<file path="src/rtl/note_sequencer_if.sv">
// Load/ROM bundle between note_sequencer, the song ROM and the note_player.
interface note_sequencer_if #(
    parameter int ADDR_WIDTH = 7
);
    logic [ADDR_WIDTH-1:0] rom_addr;
    logic [15:0]           rom_data;
    logic [5:0]            note_to_load;
    logic [1:0]            weight;
    logic                  load_new_note;
    logic                  note_done;
    logic                  play_enable;
    logic                  song_done;

    modport master (
        output rom_addr,
        output note_to_load,
        output weight,
        output load_new_note,
        output note_done,
        output play_enable,
        output song_done,
        input  rom_data
    );

    modport slave (
        input  rom_addr,
        input  note_to_load,
        input  weight,
        input  load_new_note,
        input  note_done,
        input  play_enable,
        input  song_done,
        output rom_data
    );
endinterface

</file>
<file path="src/rtl/note_sequencer.sv">
// Walks the song ROM, issues one note per entry to the player
// and times each note in counted beats.
module note_sequencer #(
    parameter int ADDR_WIDTH = 7,
    parameter int DUR_WIDTH  = 6
) (
    input  logic clk,
    input  logic reset,
    input  logic play,
    input  logic beat,
    note_sequencer_if.master bus
);
    typedef enum logic [2:0] {
        S_IDLE,
        S_FETCH,
        S_DECODE,
        S_PLAY,
        S_DONE
    } state_e;

    localparam logic [ADDR_WIDTH-1:0] MAX_ADDR = '1;

    state_e                state_q, state_d;
    logic [ADDR_WIDTH-1:0] addr_q, addr_d;
    logic [5:0]            note_q, note_d;
    logic [1:0]            weight_q, weight_d;
    logic [DUR_WIDTH-1:0]  dur_q, dur_d;
    logic [DUR_WIDTH-1:0]  cnt_q, cnt_d;
    logic                  load_q, load_d;
    logic                  done_q, done_d;

    logic                  rom_eos;
    logic [DUR_WIDTH-1:0]  rom_dur;
    logic                  unused_rsvd;

    assign rom_eos     = bus.rom_data[15];
    assign rom_dur     = DUR_WIDTH'(bus.rom_data[8:3]);
    assign unused_rsvd = bus.rom_data[0];

    always_ff @(posedge clk) begin
        if (reset) begin
            state_q  <= S_IDLE;
            addr_q   <= '0;
            note_q   <= '0;
            weight_q <= '0;
            dur_q    <= '0;
            cnt_q    <= '0;
            load_q   <= 1'b0;
            done_q   <= 1'b0;
        end else begin
            state_q  <= state_d;
            addr_q   <= addr_d;
            note_q   <= note_d;
            weight_q <= weight_d;
            dur_q    <= dur_d;
            cnt_q    <= cnt_d;
            load_q   <= load_d;
            done_q   <= done_d;
        end
    end

    always_comb begin
        state_d  = state_q;
        addr_d   = addr_q;
        note_d   = note_q;
        weight_d = weight_q;
        dur_d    = dur_q;
        cnt_d    = cnt_q;
        load_d   = 1'b0;
        done_d   = 1'b0;
        unique case (state_q)
            S_IDLE: begin
                if (play) state_d = S_FETCH;
            end
            S_FETCH: begin
                state_d = S_DECODE;
            end
            S_DECODE: begin
                if (rom_eos) begin
                    state_d = S_DONE;
                end else if (rom_dur == '0) begin
                    if (addr_q == MAX_ADDR) begin
                        state_d = S_DONE;
                    end else begin
                        addr_d  = addr_q + 1'b1;
                        state_d = S_FETCH;
                    end
                end else begin
                    note_d   = bus.rom_data[14:9];
                    weight_d = bus.rom_data[2:1];
                    dur_d    = rom_dur;
                    cnt_d    = '0;
                    load_d   = 1'b1;
                    state_d  = S_PLAY;
                end
            end
            S_PLAY: begin
                // Leave PLAY only after the note_done pulse cycle.
                if (done_q) begin
                    if (addr_q == MAX_ADDR) begin
                        state_d = S_DONE;
                    end else begin
                        addr_d  = addr_q + 1'b1;
                        state_d = S_FETCH;
                    end
                end else if (play && beat) begin
                    if (cnt_q == dur_q - DUR_WIDTH'(1)) begin
                        done_d = 1'b1;
                    end else begin
                        cnt_d = cnt_q + 1'b1;
                    end
                end
            end
            S_DONE: begin
                state_d = S_DONE;
            end
            default: begin
                state_d = S_IDLE;
            end
        endcase
    end

    assign bus.rom_addr      = addr_q;
    assign bus.note_to_load  = note_q;
    assign bus.weight        = weight_q;
    assign bus.load_new_note = load_q;
    assign bus.note_done     = done_q;
    assign bus.play_enable   = play & (state_q == S_PLAY);
    assign bus.song_done     = (state_q == S_DONE);
endmodule

</file>
<file path="src/flat_wrapper.sv">
// flat-port wrapper written by rule: the top's interface ports become plain ports
module note_sequencer_flat 
#(
    parameter int ADDR_WIDTH = 7,
    parameter int DUR_WIDTH  = 6
)
  (clk, reset, play, beat, bus_rom_addr, bus_note_to_load, bus_weight, bus_load_new_note, bus_note_done, bus_play_enable, bus_song_done, bus_rom_data);
  note_sequencer_if #(.ADDR_WIDTH(ADDR_WIDTH)) bus_i ();
  input  logic clk;
  input  logic reset;
  input  logic play;
  input  logic beat;
  output wire logic [$bits(bus_i.rom_addr)-1:0] bus_rom_addr;
  output wire logic [$bits(bus_i.note_to_load)-1:0] bus_note_to_load;
  output wire logic [$bits(bus_i.weight)-1:0] bus_weight;
  output wire logic [$bits(bus_i.load_new_note)-1:0] bus_load_new_note;
  output wire logic [$bits(bus_i.note_done)-1:0] bus_note_done;
  output wire logic [$bits(bus_i.play_enable)-1:0] bus_play_enable;
  output wire logic [$bits(bus_i.song_done)-1:0] bus_song_done;
  input wire logic [$bits(bus_i.rom_data)-1:0] bus_rom_data;
  assign bus_rom_addr = bus_i.rom_addr;
  assign bus_note_to_load = bus_i.note_to_load;
  assign bus_weight = bus_i.weight;
  assign bus_load_new_note = bus_i.load_new_note;
  assign bus_note_done = bus_i.note_done;
  assign bus_play_enable = bus_i.play_enable;
  assign bus_song_done = bus_i.song_done;
  assign bus_i.rom_data = bus_rom_data;
  note_sequencer #(.ADDR_WIDTH(ADDR_WIDTH), .DUR_WIDTH(DUR_WIDTH)) u_core (.clk(clk), .reset(reset), .play(play), .beat(beat), .bus(bus_i));
endmodule
</file>
<file path="config.mk">
export PLATFORM = asap7
export DESIGN_NAME = note_sequencer_flat
export DESIGN_NICKNAME = d
export VERILOG_FILES = /design/src/rtl/note_sequencer_if.sv /design/src/rtl/note_sequencer.sv /design/src/flat_wrapper.sv
export SDC_FILE = /design/constraint.sdc
export NUM_CORES = 1
export LEC_CHECK = 0
export ABC_AREA = 1
export BUFFER_PORTS_ARGS = -buffer_cell BUFx2_ASAP7_75t_R
export CORE_MARGIN = 1.5
export CORE_UTILIZATION = 45
export CORNER = BC
export DETAILED_ROUTE_END_ITERATION = 10
export PLACE_DENSITY = 0.72
export RECOVER_POWER = 25
export SLEW_MARGIN = 0
export SYNTH_ARGS = -nofsm -noshare
export SYNTH_HDL_FRONTEND = slang
export SYNTH_SLANG_ARGS = --single-unit
</file>
<file path="constraint.sdc">
# times in ps, capacitances in fF
create_clock -name clk -period 210 [get_ports clk]
set_clock_uncertainty 5 [all_clocks]
set_input_delay 21 -clock clk [delete_from_list [all_inputs] [get_ports clk]]
set_output_delay 21 -clock clk [all_outputs]
set_load 1 [all_outputs]
</file>
==> metrics.txt, run 1 <==
chip height=approximately 11 um; Starting DRT DRC Count=21; starting density of the core=0.469; final core utilization=0.566; RSZ-0062 raised after global routing=true; hold crit path type=primary input to flip-flop; Hold WS=about 1.5 ps; Tmin final=204 ps; CTS Buffer Depth=2; total CTS buffers=5; # rows=29; Leak=about 24 nW; Inst Count DP=339; Detailed Place HPWL=roughly 400 um; CP max stage delay=about 50 ps; max-slew violations=0; aggregate global-route resource usage=0.0535; period utilization=0.973; Post-Route WL=between 500 and 600 um; Max FO, Critical Path=6; latest clock arrival within the worst-skew pair=about 38 ps; final hold violations=0; syn avg cell area=0.120 sq um; fillcell total=338; top-count cell post-synth=INVx1; Clock Tree Root=BUFx2; outcome=completed; Crit path arrival time=about 230 ps; total power=about 0.84 mW; Power Density=23,300 nW/um^2; ys async rst share=0; Core Footprint=63.4 sq um; Adder-Cell Fraction of Synth Area=0; Ys Warns=1; final setup vio count=0; Critical Path Source=u_core.dur_q[1]; routed wl M4=40 um; # nets final=320; share of cells above drive strength 1=0.445; post-detailed-route count of antenna-violating nets=0; XOR/XNOR Fraction of Synth Area=0.0593; syn nets=267; Layout area overhead=20.6%; num ports=39; most frequent CP cell=OAI21x1; Worst path depth=9; Synth Register Bits=32; vias in the first global route=between 2,000 and 2,500; setup ws final=5.71 ps; Final Cell Area=around 36 sq um; CP required=approximately 230 ps; PortBufs=37; drt drc=0; Primary FF master, synth=DFFHQNx1; Worst Tran Pin Value=about 120 ps; DIE AREA=124 sq um; worst-case reg-to-reg path depth=9; clock sinks=32; Setup crit end=u_core.cnt_q[4]; synth cell count leaders=43 x INVx1, 32 x DFFHQNx1, 28 x OA21x2; overflow left after global routing=0; setup slack after placement=-2.41 ps; CP Capture Type=flip-flop; slowest library cell on the worst path=DFFHQNx2; drt first pass iters=3; global-route wire length before repair=868 um; MaxCap Viol Count=0; Reg clk slew, reported paths=24 ps; Worst R2R Setup Slack=between 5 and 6 ps; Fmax=4890 MHz; cells along the critical path=BUFx3 -> XOR2x2 -> NAND2x1 -> OAI21x1 -> OAI21x1 -> NOR2x1 -> AOI21x1 -> OAI21x1 -> AOI21x1; Synth Cell Area=29.7 sq um; R2R Path Start=u_core.dur_q[1]; dpl cell area=about 34 sq um; Cell Count, Final, Fillers Out=359; Vias/cell=approximately 5.8; H-tree depth=2; Fin Setup TNS=0 ps; routed length on M3=between 200 and 250 um; worst reg2reg path endpoint=u_core.cnt_q[4]; Peak VDD IR=between 5 and 6 mV; Gate Count Post-Synth=roughly 250; DIE WIDTH=approximately 11 um; post-synth cell types=29; Area contributors post-synth=DFFHQNx1 31%, OA21x2 9.6%, AOI21x1 7.5%, OAI21x1 6.7%, INVx1 6.3%; area leader, netlist=DFFHQNx1; CTS tree=done; Compound-Gate Fraction of Synth Area=0.272; wl on M2=around 200 um; DR WL/cell=1.43 um; via count=2,073; synthesized-area fraction occupied by and/or/nand/nor cells=0.250; CP bufs+invs=1; top-area cell type share of the netlist area=0.314; GPL Wtd Cong=0.527; Setup crit start kind=flip-flop; largest family of logic cells by synthesized area=compound AO/OA/AOI/OAI gates; Antenna Cells=0; sequential area share after synthesis=0.314; CP delay by family, top=compound AO/OA/AOI/OAI gates; Slew HR=0.628; path type of the worst setup path=flip-flop to flip-flop; pin count of the biggest net entering global routing=23
## state kept, by name (all words and copies together), names as in the netlist
name                      flops
u_core.state_q                3
u_core.cnt_q                  6
u_core.bus.weight             2
u_core.dur_q                  6
u_core.bus.load_new_note      1
u_core.bus.note_done          1
u_core.bus.note_to_load       6
u_core.bus.rom_addr           7
## layout make-up
class	instances	area, sq um	area share
flip-flops and latches	32	9.35	0.260
multi-input cells	156	17.3	0.482
clock buffers	8	0.991	0.0276
repair buffers	55	4.23	0.118
inverters	50	2.33	0.0650
well taps	58	1.69	0.0471
## report_power, final
group	total [mW]	switching [mW]	internal, mW
Sequential	0.302	0.0217	0.280
Combinational	0.336	0.179	0.157
Clock	0.198	0.0851	0.112
## layout by cell type (no fill, tap or decap), drive strengths merged
| master | netlist | routed |
|---|---|---|
| NOR2 | 24 | 24 |
| NAND3 | 6 | 6 |
| OAI21 | 17 | 17 |
| DFFHQN | 32 | 32 |
| AO32 | 1 | 1 |
| XNOR2 | 2 | 2 |
| OR4 | 1 | 1 |
| AND4 | 1 | 1 |
| NAND2 | 24 | 24 |
| INV | 50 | 50 |
| AOI21 | 19 | 19 |
| AO21 | 6 | 6 |
| OA211 | 3 | 3 |
| OA21 | 28 | 28 |
| BUF | 9 | 63 |
| XOR2 | 9 | 9 |
| AND2 | 8 | 8 |
| AND3 | 7 | 7 |
## what timing repair did
| action | CTS | global route |
|---|---|---|
| endpoints found under the hold margin | 5 | 6 |
| resized for setup | 0 | 6 |
| setup endpoints to repair | 5 | 20 |
| setup buffers | 0 | 1 |
| hold buffers | 5 | 6 |
| gates cloned | 0 | 0 |
| pin swaps | 0 | 1 |
## cells by family after synthesis
kind of cell | count (synthesis)
AO/OA/AOI/OAI | 74
XOR/XNOR | 11
buffers and inverters | 59
flip-flops | 32
AND/OR/NAND/NOR | 71
## worst min-delay path by stage
| stage | depth (start not counted) | endpoint | start | slack (ps) |
|---|---|---|---|---|
| 2_1_floorplan | 2 | u_core.state_q[0] | play | 19 |
| 3_3_place_gp | 2 | u_core.dur_q[3] | bus_rom_data[6] | 35 |
| 3_5_place_dp | 2 | u_core.dur_q[3] | bus_rom_data[6] | 34 |
| 4_1_cts | 3 | u_core.bus.note_to_load[2] | bus_rom_data[11] | 0.3 |
| 5_1_grt | 3 | u_core.bus.note_to_load[4] | bus_rom_data[13] | 0.01 |
| 6_report | 3 | u_core.bus.note_to_load[3] | bus_rom_data[12] | 2 |
## per-layer routing
| metal | up-vias | share of wire | GRT usage |
|---|---|---|---|
| M7 | - | 0 | 0 |
| M6 | 0 | 0 | 0 |
| M5 | 0 | 0.049 | 0.0221 |
| M4 | 28 | 0.078 | 0.0253 |
| M3 | 79 | 0.48 | 0.104 |
| M2 | 1083 | 0.39 | 0.110 |
| M1 | 883 | - | - |
## tightest hold or removal path, cell delays in order
cell and delay [ps]:
BUFx2 10, OA21x2 15, OA21x2 11
Note: power is estimated with default switching activity, not from simulation.
==> run 2: changes to the inputs <==
- CELL_PAD_IN_SITES_DETAIL_PLACEMENT: not set -> 1
- CELL_PAD_IN_SITES_GLOBAL_PLACEMENT: not set -> 2
- CORE_UTILIZATION: 45 -> 36
- PLACE_DENSITY: 0.72 -> 0.86
==> metrics.txt, run 2 (same netlist as run 1, synthesis figures left out) <==
MaxCap Viol Count=0 (unchanged); most frequent cells in the layout=54 x BUFx2, 43 x INVx1, 31 x DFFHQNx1; post-detailed-route count of antenna-violating nets=0 (unchanged); Clock Tree Root=BUFx2; Slew HR=0.631 (+0.00322); chip height=12.1 um (+8.6%); Detailed Place HPWL=436 um (+8.8%); R2R Path Start=u_core.dur_q[1]; commonest non-fill, non-tap cell in the layout=BUFx2; global-route wire length before repair=947 um (+9.1%); total CTS buffers=5 (unchanged); Tmin final=205 ps (+0.216 ps); via count=2,070 (-0.14%); CTS Buffer Depth=2 (unchanged); period utilization=0.974 (+0.00103); final core utilization=0.451 (-0.115); path type of the worst setup path=flip-flop to flip-flop; PortBufs=37 (unchanged); Fin Setup TNS=0 ps (unchanged); Hold WS=1.72 ps (+0.198 ps); CTS tree=done; latest clock arrival within the worst-skew pair=38 ps (about the same); num ports=39 (unchanged); Critical Path Source=u_core.dur_q[1]; starting density of the core=0.368 (-0.101); Layout area overhead=22.5%; Fmax=4890 MHz (-0.11%); DIE AREA=146 sq um (+18%); drt drc=0 (unchanged); Starting DRT DRC Count=28 (+33%); RSZ-0062 raised after global routing=true; Multi-input gate area=17.4 sq um (+0.84%); CP Capture Type=flip-flop; pin count of the biggest net entering global routing=23 (unchanged); Leak=23.8 nW (+1.2%); Reg clk slew, reported paths=24 ps (about the same); aggregate global-route resource usage=0.0494 (-0.00417); Peak VDD IR=4.72 mV (-13%); Core Footprint=80.8 sq um (+27%); clock sinks=32 (unchanged); Vias/cell=5.59 (-3.1%); Worst Tran Pin Value=118 ps (-1.03 ps); # nets final=323 (+0.94%); total power=0.843 mW (+0.90%); Seq. cell area=9.35 sq um (unchanged); GPL Wtd Cong=0.506 (-3.8%); worst-case reg-to-reg path depth=8 (-1); fillcell total=560 (+66%); share of cells above drive strength 1=0.451 (+0.00548); drt first pass iters=2 (-1); Crit path arrival time=227 ps (about the same); max-slew violations=0 (unchanged); final hold violations=0 (unchanged); max reg flops=7 (unchanged); # rows=33 (+14%); H-tree depth=2 (unchanged); DR WL/cell=1.51 um (+5.7%); overflow left after global routing=0 (unchanged); CP required=232 ps (about the same); worst reg2reg path endpoint=u_core.cnt_q[2]; worst hold path endpoint=u_core.bus.note_to_load[3]; hold path cells=3 (unchanged); vias in the first global route=2,121 (+4.8%); DIE WIDTH=12.1 um (+8.6%); Post-Route WL=559 um (+9.0%); Worst R2R Setup Slack=5 ps (about the same); Antenna Cells=0 (unchanged); hold crit path type=primary input to flip-flop; final setup vio count=0 (unchanged); hold wc startpoint=bus_rom_data[12]; outcome=completed; Setup crit start kind=flip-flop; Power Density=23,100 nW/um^2 (-0.67%); Max FO, Critical Path=6 (unchanged)
run 2: cell types whose count changed in the layout (fill, tap and decap cells not counted):
cell    previous run  this run
INVx4              1         0
NOR2x2             6         7
BUFx3              5         6
BUFx4f             1         2
INVx3              1         2
run 2: layout make-up:
| type | count | share of cell area |
|---|---|---|
| flip-flops and latches | 32 | 0.256 |
| clock buffers | 8 | 0.0272 |
| well taps | 66 | 0.0528 |
| repair buffers | 57 | 0.122 |
| inverters | 50 | 0.0636 |
| multi-input cells | 157 | 0.478 |
run 2: how the worst max path moves through the flow:
stage | end | slack [ps]
2_1_floorplan | u_core.cnt_q[0] | 12
3_3_place_gp | u_core.bus.note_to_load[5] | 2
3_5_place_dp | u_core.dur_q[0] | 0.2
4_1_cts | u_core.cnt_q[2] | 2
5_1_grt | u_core.cnt_q[1] | -2
6_report | u_core.cnt_q[2] | 5
run 2: what timing repair did:
action / in CTS / in global routing
hold buffers: 8 / 3
endpoints found under the setup margin: 1 / 16
setup buffers: 0 / 1
endpoints found under the hold margin: 8 / 3
pin swaps: 0 / 2
gates resized for setup: 1 / 3
gates cloned: 0 / 1
run 2: power breakdown:
| group | internal [mW] | leakage [nW] | switching, mW | total (mW) |
|---|---|---|---|---|
| clock network | 0.112 | 0.805 | 0.0837 | 0.196 |
| registers | 0.280 | 5.31 | 0.0208 | 0.301 |
| logic | 0.161 | 17.7 | 0.184 | 0.345 |
| total | 0.554 | 23.8 | 0.289 | 0.843 |
run 2: layer usage:
layer / vias up / global-route usage / wire length (um)
M1: 890 / - / -
M2: 1090 / 0.106 / 238
M3: 63 / 0.0952 / 259
M4: 27 / 0.0204 / 37
M5: 0 / 0.0194 / 24
M6: 0 / 0 / 0
M7: - / 0 / 0
run 2: metrics by stage:
step                worst slack (ps)  cell area (sq um)  std cells
floorplan                       12.4               29.7        247
global placement                2.02               34.4        349
detailed placement             0.151               34.4        349
CTS                             1.81               36.0        365
global route                   -2.19               36.5        370
finish                          5.49               36.5        370
run 2: worst max-delay path, stage by stage (launching register included):
cell,delay (ps)
DFFHQNx2,52
NAND2x2,20
XOR2x2,31
NOR2x1,9
OAI21x1,15
NOR2x2,11
AOI21x1,26
OAI21x1,13
AOI21x1,9
==> run 3: changes to the inputs <==
- SETUP_SLACK_MARGIN: not set -> 15.0
==> metrics.txt, run 3 (same netlist as run 1, synthesis figures left out) <==
outcome=completed; final setup vio count=0 (unchanged); CP Capture Type=flip-flop; Fin Setup TNS=0 ps (unchanged); via count=2,159 (+4.3%); routed wl M4=39 um (+5.4%); H-tree depth=2 (unchanged); Layout area overhead=28.1%; Vias/cell=5.59 (about the same); Peak VDD IR=4.53 mV (-3.9%); DIE AREA=146 sq um (unchanged); Post-Route WL=594 um (+6.3%); aggregate global-route resource usage=0.0496 (+0.000282); # nets final=339 (+5.0%); num ports=39 (unchanged); overflow left after global routing=0 (unchanged); Detailed Place HPWL=439 um (+0.69%); CP required=233 ps (about the same); drt drc=0 (unchanged); hold path cells=4 (+1); Leak=26.1 nW (+9.3%); final core utilization=0.471 (+0.0204); Final Cell Area=38.1 sq um (+4.5%); Reg clk slew, reported paths=26 ps (+2 ps); max-slew violations=0 (unchanged); Multi-input gate area=17.6 sq um (+0.75%); PortBufs=37 (unchanged); Starting DRT DRC Count=21 (-25%); fillcell total=553 (-1.3%); drt first pass iters=4 (+2); most frequent cells in the layout=56 x BUFx2, 43 x INVx1, 31 x DFFHQNx1; Antenna Cells=0 (unchanged); Crit path arrival time=224 ps (-3 ps); hold crit path type=primary input to flip-flop; pin count of the biggest net entering global routing=23 (unchanged); CTS tree=done; Seq. cell area=9.35 sq um (unchanged); max reg flops=7 (unchanged); Tmin final=201 ps (-3.62 ps); Fmax=4980 MHz (+1.8%); share of cells above drive strength 1=0.488 (+0.0368); MaxCap Viol Count=0 (unchanged); final hold violations=0 (unchanged); Hold WS=2.00 ps (+0.283 ps); Setup crit start kind=flip-flop; starting density of the core=0.368 (unchanged); path type of the worst setup path=flip-flop to flip-flop; Slew HR=0.649 (+0.0180); Worst Tran Pin Value=112 ps (-5.77 ps); # rows=33 (unchanged); RSZ-0062 raised after global routing=true; DIE WIDTH=12.1 um (unchanged); post-detailed-route count of antenna-violating nets=0 (unchanged); clock sinks=32 (unchanged); Clock Tree Root=BUFx2; CTS Buffer Depth=2 (unchanged); total CTS buffers=5 (unchanged); Core Footprint=80.8 sq um (unchanged); worst-case reg-to-reg path depth=9 (+1); wl on M2=242 um (+1.7%); vias in the first global route=2,179 (+2.7%); latest clock arrival within the worst-skew pair=38 ps (about the same); Max FO, Critical Path=6 (unchanged); GPL Wtd Cong=0.519 (+2.4%); commonest non-fill, non-tap cell in the layout=BUFx2; chip height=12.1 um (unchanged); period utilization=0.957 (-0.0172); Power Density=22,800 nW/um^2 (-1.4%); total power=0.869 mW (+3.0%); dpl cell area=34.4 sq um (about the same); DR WL/cell=1.54 um (+1.9%); global-route wire length before repair=972 um (+2.6%); routed length on M3=289 um (+12%)
run 3: area by class of cell:
type,count,area share
multi-input combinational,157,0.461
clock buffer,8,0.0260
inverter,50,0.0612
timing repair buffer,72,0.154
sequential,32,0.245
timing repair inverter,1,0.00191
tap,66,0.0505
run 3: critical path, stage by stage, from the launching register on:
cell and delay [ps]:
DFFHQNx2 52, NAND2x2 22, XOR2x2 31, NOR2x1 9
OAI21x1 15, NOR2x2 10, AOI21x1 11, BUFx6f 17
OAI21x1 9, AOI21x1 9
run 3: per-layer routing:
metal | GRT usage | part of all wire
M2 | 0.109 | 0.41
M3 | 0.0971 | 0.49
M4 | 0.0194 | 0.066
M5 | 0.0163 | 0.037
M6 | 0 | 0
M7 | 0 | 0
run 3: power by group:
part | switching [mW] | internal, mW | total [mW]
Combinational | 0.192 | 0.176 | 0.368
Clock | 0.0866 | 0.113 | 0.199
Sequential | 0.0207 | 0.281 | 0.301
run 3: path summary, 6_finish.rpt:
kind | to | slack (ps) | startpoint
setup / recovery | u_core.cnt_q[4] | 9 | u_core.dur_q[1]
hold / removal | u_core.state_q[2] | 2 | bus_rom_data[15]
setup reg to reg | u_core.cnt_q[4] | 9 | u_core.dur_q[1]
hold reg to reg | u_core.bus.rom_addr[6] | 41 | u_core.bus.rom_addr[6]
run 3: what timing repair did:
| action | CTS | global route |
|---|---|---|
| cloned | 1 | 1 |
| pin swaps | 8 | 17 |
| setup endpoints to repair | 22 | 24 |
| endpoints found under the hold margin | 6 | 7 |
| gates resized for setup | 5 | 5 |
| hold buffers | 6 | 7 |
| setup buffers | 9 | 4 |
run 3: stage by stage:
stage | setup WS [ps] | cells
after floorplan | 14.6 | 247
after global placement | 1.51 | 350
after detailed placement | 0.431 | 350
after CTS | 6.01 | 374
after global routing | 2.47 | 386
final | 9.11 | 386
